[config.mk]
export PLATFORM = ihp-sg13g2
export DESIGN_NAME = conv_layer_seq
export DESIGN_NICKNAME = d
export VERILOG_FILES = /design/src/rtl/cnn_pkg.sv /design/src/rtl/conv_layer_seq.sv
export SDC_FILE = /design/constraint.sdc
export NUM_CORES = 1
export LEC_CHECK = 0
export BUFFER_PORTS_ARGS = -buffer_cell sg13g2_buf_2
export CORE_UTILIZATION = 50
export DETAILED_ROUTE_END_ITERATION = 10
export PLACE_DENSITY_LB_ADDON = 0.12
export SYNTH_ARGS = -nofsm -noshare
export SYNTH_HDL_FRONTEND = slang
export SYNTH_SLANG_ARGS = --single-unit
[constraint.sdc]
create_clock -name clk1 -period 1.3 [get_ports clk1]
set_input_delay 0.26 -clock clk1 [delete_from_list [all_inputs] [get_ports clk1]]
set_output_delay 0.26 -clock clk1 [all_outputs]
set_load 0.1 [all_outputs]
[src/rtl/cnn_pkg.sv]
// Shared types and widths for the convolution engine control path.
package cnn_pkg;

   // Loop counter width, shared by the layer sequencer and the PE FSM.
   localparam int CNT_W = 8;

   // Width of the PE watchdog counter.
   localparam int WD_W = 16;

   typedef enum logic [2:0] {
      S_IDLE,
      S_WREQ,
      S_PE_GO,
      S_PE_WAIT,
      S_OFM_WR,
      S_FIN
   } conv_seq_state_t;

endpackage

[src/rtl/conv_layer_seq.sv]
// Layer-level sequencer: for every output filter, walk every input channel
// (load weights, run one PE plane pass), then write the finished OFM back.
module conv_layer_seq
   import cnn_pkg::*;
#(
   parameter int KERNEL_SIZE = 4,
   parameter int IFM_SIZE    = 9,
   parameter int CI          = 3,
   parameter int CO          = 4,
   parameter int TIMEOUT     = 1023
) (
   input  logic             clk1,
   input  logic             rst,
   input  logic             start,
   output logic             busy,
   output logic             done,
   output logic             err,
   output logic             wgt_req,
   input  logic             wgt_ack,
   output logic [CNT_W-1:0] wgt_ch,
   output logic [CNT_W-1:0] wgt_filt,
   output logic             pe_start,
   input  logic             pe_done,
   output logic             psum_clr,
   output logic             psum_last,
   output logic [7:0]       pe_ksize,
   output logic [7:0]       pe_ifm_size,
   output logic             ofm_wr_req,
   input  logic             ofm_wr_ack,
   output logic [CNT_W-1:0] ofm_filt
);

   // Counters are 8 bit; larger layers cannot be walked.
   if (CI < 1 || CI > 255) begin : g_bad_ci
      $error("conv_layer_seq: CI must be in 1..255");
   end
   if (CO < 1 || CO > 255) begin : g_bad_co
      $error("conv_layer_seq: CO must be in 1..255");
   end
   if (TIMEOUT < 1 || TIMEOUT > 65536) begin : g_bad_timeout
      $error("conv_layer_seq: TIMEOUT must be in 1..65536");
   end

   localparam logic [CNT_W-1:0] CH_LAST   = CNT_W'(CI - 1);
   localparam logic [CNT_W-1:0] FILT_LAST = CNT_W'(CO - 1);
   // err is registered, so the abort decision is taken one count early to
   // land err exactly TIMEOUT+1 cycles after pe_start.
   localparam logic [WD_W-1:0]  WD_LIMIT  = WD_W'(TIMEOUT - 1);

   conv_seq_state_t  state;
   logic [CNT_W-1:0] ch;
   logic [CNT_W-1:0] filt;
   logic [WD_W-1:0]  wd;
   logic             err_r;

   // Sequencer FSM: state, loop counters, watchdog and the err pulse.
   // NOTE: sequential state uses non-blocking assignments only, so every
   // right-hand side sees the pre-edge value regardless of statement order.
   always_ff @(posedge clk1) begin
      if (rst) begin
         state <= S_IDLE;
         ch    <= '0;
         filt  <= '0;
         wd    <= '0;
         err_r <= 1'b0;
      end else begin
         err_r <= 1'b0;
         case (state)
            S_IDLE: begin
               if (start) begin
                  ch    <= '0;
                  filt  <= '0;
                  state <= S_WREQ;
               end
            end
            S_WREQ: begin
               if (wgt_ack) state <= S_PE_GO;
            end
            S_PE_GO: begin
               wd    <= '0;
               state <= S_PE_WAIT;
            end
            S_PE_WAIT: begin
               if (pe_done) begin
                  if (ch < CH_LAST) begin
                     ch    <= ch + 1'b1;
                     state <= S_WREQ;
                  end else begin
                     state <= S_OFM_WR;
                  end
               end else if (wd == WD_LIMIT) begin
                  err_r <= 1'b1;
                  state <= S_IDLE;
               end else begin
                  wd <= wd + 1'b1;
               end
            end
            S_OFM_WR: begin
               if (ofm_wr_ack) begin
                  if (filt < FILT_LAST) begin
                     filt  <= filt + 1'b1;
                     ch    <= '0;
                     state <= S_WREQ;
                  end else begin
                     state <= S_FIN;
                  end
               end
            end
            S_FIN: begin
               state <= S_IDLE;
            end
            default: state <= S_IDLE;
         endcase
      end
   end

   // Moore outputs decoded purely from registered state: no input-to-output path.
   assign busy        = (state != S_IDLE);
   assign done        = (state == S_FIN);
   assign err         = err_r;
   assign wgt_req     = (state == S_WREQ);
   assign pe_start    = (state == S_PE_GO);
   assign ofm_wr_req  = (state == S_OFM_WR);
   assign wgt_ch      = ch;
   assign wgt_filt    = filt;
   assign ofm_filt    = filt;
   // Gated by busy so both flags read 0 while idle and after reset.
   assign psum_clr    = busy && (ch == '0);
   assign psum_last   = busy && (ch == CH_LAST);
   assign pe_ksize    = 8'(KERNEL_SIZE);
   assign pe_ifm_size = 8'(IFM_SIZE);

endmodule
-- After elaboration in Yosys (flattened, before gate mapping)
Cells that the tools add are included.
- add/sub/neg operators: 3
- bitwise operators: 1
- equal/unequal tests: 16
- $lt $le $gt $ge: 2
- muxes and demuxes: 21
- reduce and logical (&&, ||, !) cells: 13
- operators by type and width (kind ; number):
    $mux W8 ; 7
    $mux W16 ; 2
    $pmux W16 S2 ; 1
    $pmux W8 S3 ; 1
    $mux W3 ; 7
    $add A16 B1 Y16 const B ; 1
    $add A8 B1 Y8 const B ; 2
    $eq A16 B10 Y1 const B ; 1
    $lt A8 B2 Y1 const B ; 2
    $pmux W8 S2 ; 1
    $pmux W3 S5 ; 1
    $ne A2 B2 Y1 const B ; 5
    $eq A8 B2 Y1 const B ; 1
    $logic_not A8 Y1 ; 1
    $reduce_and A4 Y1 ; 2
    $eq A3 B2 Y1 const B ; 2
    $eq A3 B3 Y1 const B ; 2
    $ne A2 B1 Y1 const B ; 3
    $reduce_and A6 Y1 ; 1
    $reduce_bool A3 Y1 ; 2
    $reduce_bool A2 Y1 ; 2
    $eq A3 B1 Y1 const B ; 1
    $logic_not A3 Y1 ; 1
    $ne A3 B3 Y1 const B ; 1
    other kinds (5) ; 6
- register bits after elaboration: 36
- output and inout port bits: 48
- input bits: 6
- word-level logic and storage cells: 61

-- Longest topological paths before layout
Gate-level depths: netlist of the first run.
- depth in word-level cells: 4
- gate-level depth with buffers: 7
- depth with buffers taken out: 6

-- Worst setup path before layout of the first run
No wires, ideal clock.
- kind: flip-flop to output port
- start: register state[1]
- end: output port psum_clr
- stages on the path, launching flop included: 5
- path slack: -503 ps
- buffers on the path: 0
- arrival time: 1543 ps
- path through: dfrbpq_1 > nor2_1 > nand2b_1 > nor2b_1 > nor2b_1
- cells in the longest elaborated chain, start to end: 2
- ends and longest elaborated chain (what ; line ; text):
    start, declared ; conv_layer_seq.sv:50 ; conv_seq_state_t state;
    start signal, assigned ; conv_layer_seq.sv:61 ; state <= S_IDLE;
    start signal, assigned ; conv_layer_seq.sv:73 ; state <= S_WREQ;
    start signal, assigned ; conv_layer_seq.sv:77 ; if (wgt_ack) state <= S_PE_GO;
    $reduce_bool A3 Y1 ; conv_layer_seq.sv:118 ; assign busy = (state != S_IDLE);
    named net busy ; conv_layer_seq.sv:15 ; output logic busy,
    $logic_and A1 B1 Y1 ; conv_layer_seq.sv:128 ; assign psum_clr = busy && (ch == '0);
    end, declared ; conv_layer_seq.sv:24 ; output logic psum_clr,
The timed path passes the listed nets, and every way through them passes these cells.

-- Worst setup path in the final report of the first run
- start: register state[1]
- end: output port psum_last
- cells in the longest elaborated chain, start to end: 2
- ends and longest elaborated chain (what ; line ; text):
    $reduce_bool A3 Y1 ; conv_layer_seq.sv:118 ;
    $logic_and A1 B1 Y1 ; conv_layer_seq.sv:129 ; assign psum_last = busy && (ch == CH_LAST);
    end, declared ; conv_layer_seq.sv:25 ; output logic psum_last,
Every way passes these cells.

==> results.yml, run 1 <==
global_routing:
  overflow: 0
  antenna_found_initial: 0
  grt_pass1_wl_um: 9290
  grt_pass1_vias: 1560
  grt_max_degree: 9
  track_usage_pct: 5.97
worst_setup_path:
  slowest_delay_ns: 0.22
  r2r-start: "wd[3]"
  critPathTopFamily: "simple AND/OR/NAND/NOR gates"
  path_cells: "nor2_2, nand2b_1, nor2b_2, and4_2, buf_16"
  worst-path-buf-inv: 1
  rrSetupSlack_ns: 0.09
  worst_ep_required_time_ns: 1.04
  critical_path_class: "register to primary output"
  worstReg2RegEnd: "wd[15]"
  crit_arrival_ns: 0.99
  r2r_cells: 7
  slowest_stage: "dfrbpq_2"
  startpoint_type: "register"
  worst_setup_path_end_kind: "primary output"
  cp_max_fo: 6
floorplan:
  die_area_mm2: 0.0140
  io_pins: 54
  die_h_um: 118
  coreArea_mm2: 0.00659
  start_util_pct: 52.8
  taps: 0
  die_w_um: 118
  rows: 21
clock_tree:
  clockBufferDepth: 2
  clkSinkCount: 36
  path_clk_slew_ns: 0.04
  clk_latency_ns: 0.22
  cts-root-buf: "buf_4"
  cts_tree: "built"
  h-tree-depth: 3
  cts_buffers: 9
cells_and_area:
  instances_no_fill: 319
  final_layout_size_suffix_gt1_share_pct: 23.2
  layout_common_cells: "39 x tiehi, 36 x buf_2, 25 x dfrbpq_1"
  final_common_cell: "tiehi"
  area.growth.synth_to_final_pct: 28.5
  finalNetCount: 320
  insertedDiodeCount: 0
route:
  drt_iter0_drc: 68
  num_vias: 1588
  wl_per_cell_um: 19.1
  wl_metal2_um: 3310
  dr.pass1.iters: 4
  dr_wl_metal4_um: 41
  drt_drc_violations_left: 0
  drt_wl_total_um: 6090
  metal3_length_um: 2740
  via_per_inst: 4.98
  ant_nets: 0
sta:
  fin_worst_skew_ns: 0.00582
  relSlewSlack_pct: 91.3
  finalCritPeriodShare_pct: 95.8
  final-setup-viol-count: 0
  finalHoldViolations: 0
  min_period_ns: 1.25
  max_freq_mhz: 803
  drv_fanout: 0
  finalSetupTns_ns: 0
  worstMarginPinSlew_ns: 0.218
  slew_viol_final: 0
power:
  ir_worst_vdd_v: 0.00410
  power-per-cell-area_mw_per_mm2: 564
  p_leak_nw: 155
yosys:
  synth_area_mm2: 0.00348
  synth_ff_type: "dfrbpq_1"
  synth-seq-cells: 36
  yosysWarnings: 1
  synthCells: 220
  syn_area_per_cell_um2: 15.8
  synth_cell_types: 30
  ys_seq_area_share_pct: 50.7
hold_path:
  holdPathStages: 2
  hp-start: "rst"
  whs_endpoint: "state[2]"
  hold_class: "input port to register"
flow_run:
  max-cap-violations: 0
place:
  post-place-cells: 297
  gp_congestion: 0.473
  hpwl_um: 4660
  io_buffers: 37
outcome:
  status: "finished clean"
worst register-to-register path, stage by stage, from the launching register on:
cell      delay (ns)
dfrbpq_1        0.21
nand4_1         0.12
buf_1           0.14
nor3_2          0.12
and4_1          0.19
nand4_1         0.13
xor2_1          0.12
nor2_1          0.05
Yosys cell counts (2+ instances only):
library cell	count	share of area, %
a21o_1	2	0.73
a21oi_1	13	3.4
a22oi_1	2	0.62
and2_1	14	3.7
and3_1	5	1.8
and4_1	5	2.1
buf_1	27	5.6
buf_2	2	0.52
dfrbpq_1	36	51
inv_1	10	1.6
mux2_1	2	1.0
nand2_1	12	2.5
nand2b_1	4	1.0
nand3_1	5	1.3
nand3b_1	4	1.5
nand4_1	7	2.2
nor2_1	25	5.2
nor2b_1	8	2.1
nor3_1	4	1.0
nor4_1	3	0.94
o21ai_1	7	1.8
or2_1	5	1.3
xnor2_1	3	1.3
xor2_1	9	3.8
logic make-up (layout without fill, tap and decap cells):
logic type / Yosys count / count (layout) / share of synthesized area (%)
compound gates: 25 / 25 / 6.99
xor+xnor: 12 / 12 / 5.01
buf+inv: 39 / 88 / 7.72
flops: 36 / 36 / 50.7
mux: 2 / 2 / 1.04
other cells: 2 / 52 / 0.417
simple gates: 104 / 104 / 28.1
per-layer routing:
| layer | part of all wire [%] | GRT usage [%] |
|---|---|---|
| Metal2 | 54 | 14.5 |
| Metal3 | 45 | 9.94 |
| Metal4 | 0.67 | 0 |
| Metal5 | 0 | 0 |
flip-flops by register name, summed over array words and instances (netlist names):
name / flops
wd: 16
ofm_filt: 8
wgt_ch: 8
state: 3
err: 1
power by group:
group / internal, mW / switching (mW)
sequential: 1.52 / 0.0120
clock: 0.289 / 0.272
combinational: 0.115 / 0.314
total: 1.92 / 0.598
stage by stage:
step / hold WS, ns / power [mW] / utilization, % / area (µm²) / worst slack (ns)
floorplan: 0.288 / 1.88 / - / 3890 / -0.209
global route: 0.182 / 2.62 / 67.8 / 4470 / -0.0110
CTS: 0.184 / 2.51 / 66.3 / 4370 / 0.0230
finish: 0.188 / 2.52 / 67.8 / 4470 / 0.0540
detailed placement: 0.275 / 1.94 / 62.8 / 4140 / 0.0449
global placement: 0.272 / 1.94 / 62.8 / 4140 / 0.0400
area by class of cell:
cell class	count	area [µm²]
sequential	36	1780
inverter	10	54.4
fill	332	2120
timing repair buffer	62	608
clock buffer	12	152
multi-input combinational	143	1470
tie	52	377
clock inverter	4	21.8
worst max path at each step:
stage,from,end,slack (ns),cells past startpoint
final,state[1],psum_last,0.05,5
after global routing,state[1],psum_last,-0.01,5
after floorplan,state[1],psum_last,-0.21,4
after CTS,state[2],pe_start,0.02,4
after global placement,wgt_ch[2],wgt_ch[0],0.04,6
after detailed placement,pe_done,wd[7],0.04,7
timing repair:
| action | in CTS | in global routing |
|---|---|---|
| endpoints found under the hold margin | 0 | 0 |
| setup buffers | 1 | 5 |
| endpoints found under the setup margin | 3 | 10 |
| pin swaps | 1 | 5 |
| resized for setup | 6 | 8 |
| hold buffers | 0 | 0 |
No activity file was read; power rests on OpenSTA's default activity.
==> run 2, diff against run 1 <==
==> constraint.sdc (replaced) <==
create_clock -name clk1 -period 1.3 [get_ports clk1]
set_input_delay 0.39 -clock clk1 [delete_from_list [all_inputs] [get_ports clk1]]
set_output_delay 0.39 -clock clk1 [all_outputs]
set_load 0.1 [all_outputs]
==> results.yml, run 2 (same netlist as run 1, synthesis figures left out) <==
worst_setup_path:
  path_cells: "nor2_2, nand2b_1, nor2b_2, and4_2, buf_16"
  crit_arrival_ns: 0.97
  critical_path_class: "register to primary output"
  worst-path-buf-inv: 1
  startpoint_type: "register"
  crit_cells: 5
  r2r_cells: 8
  slowest_delay_ns: 0.22
  cp_max_fo: 3
  worst_setup_path_end_kind: "primary output"
  slowest_stage: "and4_2"
  worst_ep_required_time_ns: 0.91
  critPathTopFamily: "simple AND/OR/NAND/NOR gates"
sta:
  rsz0062_at_grt: "yes"
  final-setup-viol-count: 2
  fin_worst_skew_ns: 0.00856
  finalCritPeriodShare_pct: 105
  relSlewSlack_pct: 90.9
  max_freq_mhz: 733
  finalHoldViolations: 0
  setup_slack_ns: -0.0641
  min_period_ns: 1.36
  slew_viol_final: 0
  finalSetupTns_ns: -0.103
  worstMarginPinSlew_ns: 0.228
  drv_fanout: 0
hold_path:
  hold_class: "register to register"
  holdPathStages: 1
power:
  internal_power_mw: 1.97
  combPwrFrac_pct: 19.2
  clockPowerShare_pct: 21.5
  ir_worst_vdd_v: 0.00565
  switching_share_pct: 23.6
  pwr-share-seq_pct: 59.3
  p_leak_nw: 142
  p_switching_uw: 609
  power-per-cell-area_mw_per_mm2: 538
clock_tree:
  clkSinkCount: 36
  clk_latency_ns: 0.22
  cts-root-buf: "buf_4"
  cts_buffers: 9
  h-tree-depth: 3
  path_clk_slew_ns: 0.04
  cts_tree: "built"
  hold_buffers: 0
  clockBufferDepth: 2
floorplan:
  io_pins: 54
  die_w_um: 118
  coreArea_mm2: 0.00659
  die_area_mm2: 0.0140
  die_h_um: 118
  start_util_pct: 52.8
  taps: 0
  rows: 21
route:
  drt_drc_violations_left: 0
  num_vias: 1642
  drt_iter0_drc: 62
  wl_per_cell_um: 18.5
  ant_nets: 0
  dr.pass1.iters: 4
  via_per_inst: 4.75
  drt_wl_total_um: 6390
cells_and_area:
  finalNetCount: 347
  final_common_cell: "buf_1"
  finalInstanceArea_mm2: 0.00480
  insertedDiodeCount: 0
  regMostFlops: "wd"
  largest_register_ffs: 16
  final_layout_size_suffix_gt1_share_pct: 24.0
  fillers: 312
  area.growth.synth_to_final_pct: 38.0
  layout_common_cells: "49 x buf_1, 39 x tiehi, 34 x buf_2"
global_routing:
  track_usage_pct: 6.49
  grt_max_degree: 9
  antenna_found_initial: 0
  grt_pass1_wl_um: 10100
  grt_pass1_vias: 1662
  overflow: 0
outcome:
  violations: "setup timing"
  status: "finished with violations"
place:
  gp_congestion: 0.474
  hpwl_um: 4730
  placed_cell_area_mm2: 0.00430
  io_buffers: 37
flow_run:
  max-cap-violations: 0
-- run 2: area by class of cell --
class                   count  area (µm²)  area share [%]
clock buffers              12         152            3.18
clock inverters             4        21.8           0.454
inverters                  10        58.1            1.21
multi-input cells         143        1490            31.1
flip-flops and latches     36        1790            37.2
tie cells                  52         377            7.86
repair buffers             89         911            19.0
-- run 2: through the flow --
| stage | worst slack (ns) | std cells | hold slack, ns | total power [mW] | utilization (%) |
|---|---|---|---|---|---|
| 4_1_cts | -0.0601 | 333 | 0.291 | 2.57 | 70.1 |
| 2_1_floorplan | -0.339 | 270 | 0.288 | 1.88 | - |
| 5_1_grt | -0.147 | 346 | 0.301 | 2.68 | 72.8 |
| 3_3_place_gp | -0.00444 | 302 | 0.272 | 1.99 | 65.2 |
| 3_5_place_dp | -0.0625 | 302 | 0.273 | 1.99 | 65.2 |
| 6_report | -0.0641 | 346 | 0.285 | 2.58 | 72.8 |
-- run 2: path summary, 6_finish.rpt --
check	start	to	slack, ns
max	state[0]	psum_last	-0.06
min reg2reg	wgt_ch[7]	wgt_ch[7]	0.29
min	wgt_ch[7]	wgt_ch[7]	0.29
max reg2reg	state[0]	wgt_ch[0]	0.04
-- run 2: routing by layer --
| layer | routed length [µm] | GRT usage, % | share of wire (%) | vias up |
|---|---|---|---|---|
| Metal3 | 2830 | 10.7 | 44 | 17 |
| Metal4 | 60 | 0 | 0.94 | 0 |
| Metal2 | 3500 | 15.9 | 55 | 683 |
| Metal1 | - | - | - | 942 |
| Metal5 | 0 | 0 | 0 | - |
-- run 2: power by group through the flow --
stage                     logic [mW]  clock network [mW]  registers [mW]
after CTS                      0.468               0.572            1.53
final                          0.496               0.555            1.53
after floorplan                0.312                   0            1.57
after detailed placement       0.438                   0            1.55
after global placement         0.436                   0            1.55
after global routing           0.527               0.628            1.53
-- run 2: timing repair --
action / in CTS / in global routing
setup buffers: 15 / 15
gates resized for setup: 7 / 16
endpoints found under the setup margin: 5 / 19
pin swaps: 6 / 18
==> run 3, diff against run 2 <==
--- a/config.mk
+++ b/config.mk
@@ -7,2 +7,3 @@
 export LEC_CHECK = 0
+export ABC_CLOCK_PERIOD_IN_PS = 1300
 export BUFFER_PORTS_ARGS = -buffer_cell sg13g2_buf_2
==> constraint.sdc (replaced) <==
create_clock -name clk1 -period 1.3 [get_ports clk1]
set_input_delay 0 -clock clk1 [delete_from_list [all_inputs] [get_ports clk1]]
set_output_delay 0 -clock clk1 [all_outputs]
set_load 0.1 [all_outputs]
==> results.yml, run 3 (same netlist as run 1, synthesis figures left out) <==
global_routing:
  grt_max_degree: 9
  overflow: 0
  track_usage_pct: 6.20
  antenna_found_initial: 0
  grt_pass1_wl_um: 9470
  grt_pass1_vias: 1566
cells_and_area:
  largest_register_ffs: 16
  regMostFlops: "wd"
  layout_common_cells: "39 x tiehi, 39 x buf_2, 28 x dfrbpq_1"
  fillers: 339
  area.growth.synth_to_final_pct: 25.4
  finalNetCount: 314
  instances_no_fill: 313
  final_layout_size_suffix_gt1_share_pct: 21.1
  insertedDiodeCount: 0
  finalInstanceArea_mm2: 0.00436
hold_path:
  hold_class: "input port to register"
floorplan:
  taps: 0
  io_pins: 54
  rows: 21
  die_h_um: 118
  start_util_pct: 52.8
  coreArea_mm2: 0.00659
  die_w_um: 118
  die_area_mm2: 0.0140
route:
  wl_per_cell_um: 19.3
  drt_iter0_drc: 46
  via_per_inst: 4.96
  num_vias: 1554
  drt_drc_violations_left: 0
  drt_wl_total_um: 6040
  ant_nets: 0
  dr.pass1.iters: 4
sta:
  max_freq_mhz: 833
  setup_slack_ns: 0.100
  finalSetupTns_ns: 0
  drv_fanout: 0
  slew_viol_final: 0
  rsz0062_at_grt: "no"
  finalCritPeriodShare_pct: 92.3
  worstMarginPinSlew_ns: 0.238
  relSlewSlack_pct: 90.5
  final-setup-viol-count: 0
  min_period_ns: 1.20
  finalHoldViolations: 0
  fin_worst_skew_ns: 0.00918
place:
  placed_cell_area_mm2: 0.00412
  post-place-cells: 294
  io_buffers: 37
  gp_congestion: 0.473
  hpwl_um: 4750
  pre_cts_slack_ns: 0.0622
clock_tree:
  h-tree-depth: 3
  cts_buffers: 9
  clk_latency_ns: 0.23
  path_clk_slew_ns: 0.05
  clkSinkCount: 36
  cts-root-buf: "buf_4"
  cts_tree: "built"
  clockBufferDepth: 2
worst_setup_path:
  cp_max_fo: 7
  worst_ep_required_time_ns: 1.30
  startpoint_type: "register"
  worst_setup_path_end_kind: "primary output"
  crit_arrival_ns: 1.20
  critical_path_class: "register to primary output"
power:
  power.total_mw: 2.50
  p_leak_nw: 160
  power-per-cell-area_mw_per_mm2: 573
  ir_worst_vdd_v: 0.00358
flow_run:
  max-cap-violations: 0
outcome:
  status: "finished clean"
run 3: cell count changes in the layout (fill, tap and decap cells not counted), moves of 3 or more:
cell	change
buf_1	-33
buf_16	-3
buf_2	+5
buf_8	-3
dfrbpq_1	+4
dfrbpq_2	-4
nor2_1	+3
nor2_2	-3
run 3: worst paths after layout:
check,start,end,slack [ns],cells after the start
worst min-delay path,pe_done,state[2],0.08,4
worst min register to register,wgt_ch[5],wgt_ch[5],0.28,1
worst max register to register,wd[4],wd[15],0.11,7
worst max-delay path,state[1],psum_clr,0.10,6
run 3: final cells by class:
class | count | area [µm²] | area share [%]
multi-input cells | 143 | 1450 | 33.3
repair buffers | 56 | 526 | 12.1
tie cells | 52 | 377 | 8.65
clock buffers | 12 | 152 | 3.49
inverters | 10 | 54.4 | 1.25
flip-flops and latches | 36 | 1780 | 40.8
clock inverters | 4 | 21.8 | 0.499
run 3: stage by stage:
stage,hold WS [ns],util (%)
finish,0.0779,66.2
global route,0.0787,66.2
CTS,0.0755,65.5
detailed placement,0.170,62.5
global placement,0.174,62.5
floorplan,0.161,-
run 3: worst max-delay path: stages (launching register included):
cell      delay [ns]
dfrbpq_1        0.21
buf_1           0.13
nor2_2          0.09
nand2b_1        0.07
nor2b_1         0.13
nor2b_2         0.12
buf_2           0.21
run 3: where the power goes:
part | switching, mW | total (mW) | internal, mW
clock | 0.280 | 0.569 | 0.289
sequential | 0.00844 | 1.53 | 1.52
combinational | 0.313 | 0.404 | 0.0916
run 3: per-layer routing:
metal	vias to the layer above	wire, µm	GRT usage (%)
Metal1	868	-	-
Metal2	668	3300	15.9
Metal3	16	2690	9.68
Metal4	2	44	0
Metal5	-	13	0
run 3: repair_timing:
action | in CTS | in global routing
endpoints found under the hold margin | 3 | 0
endpoints found under the setup margin | 1 | 10
hold buffers | 1 | 0
pin swaps | 0 | 1
resized for setup | 2 | 3
setup buffers | 0 | 2
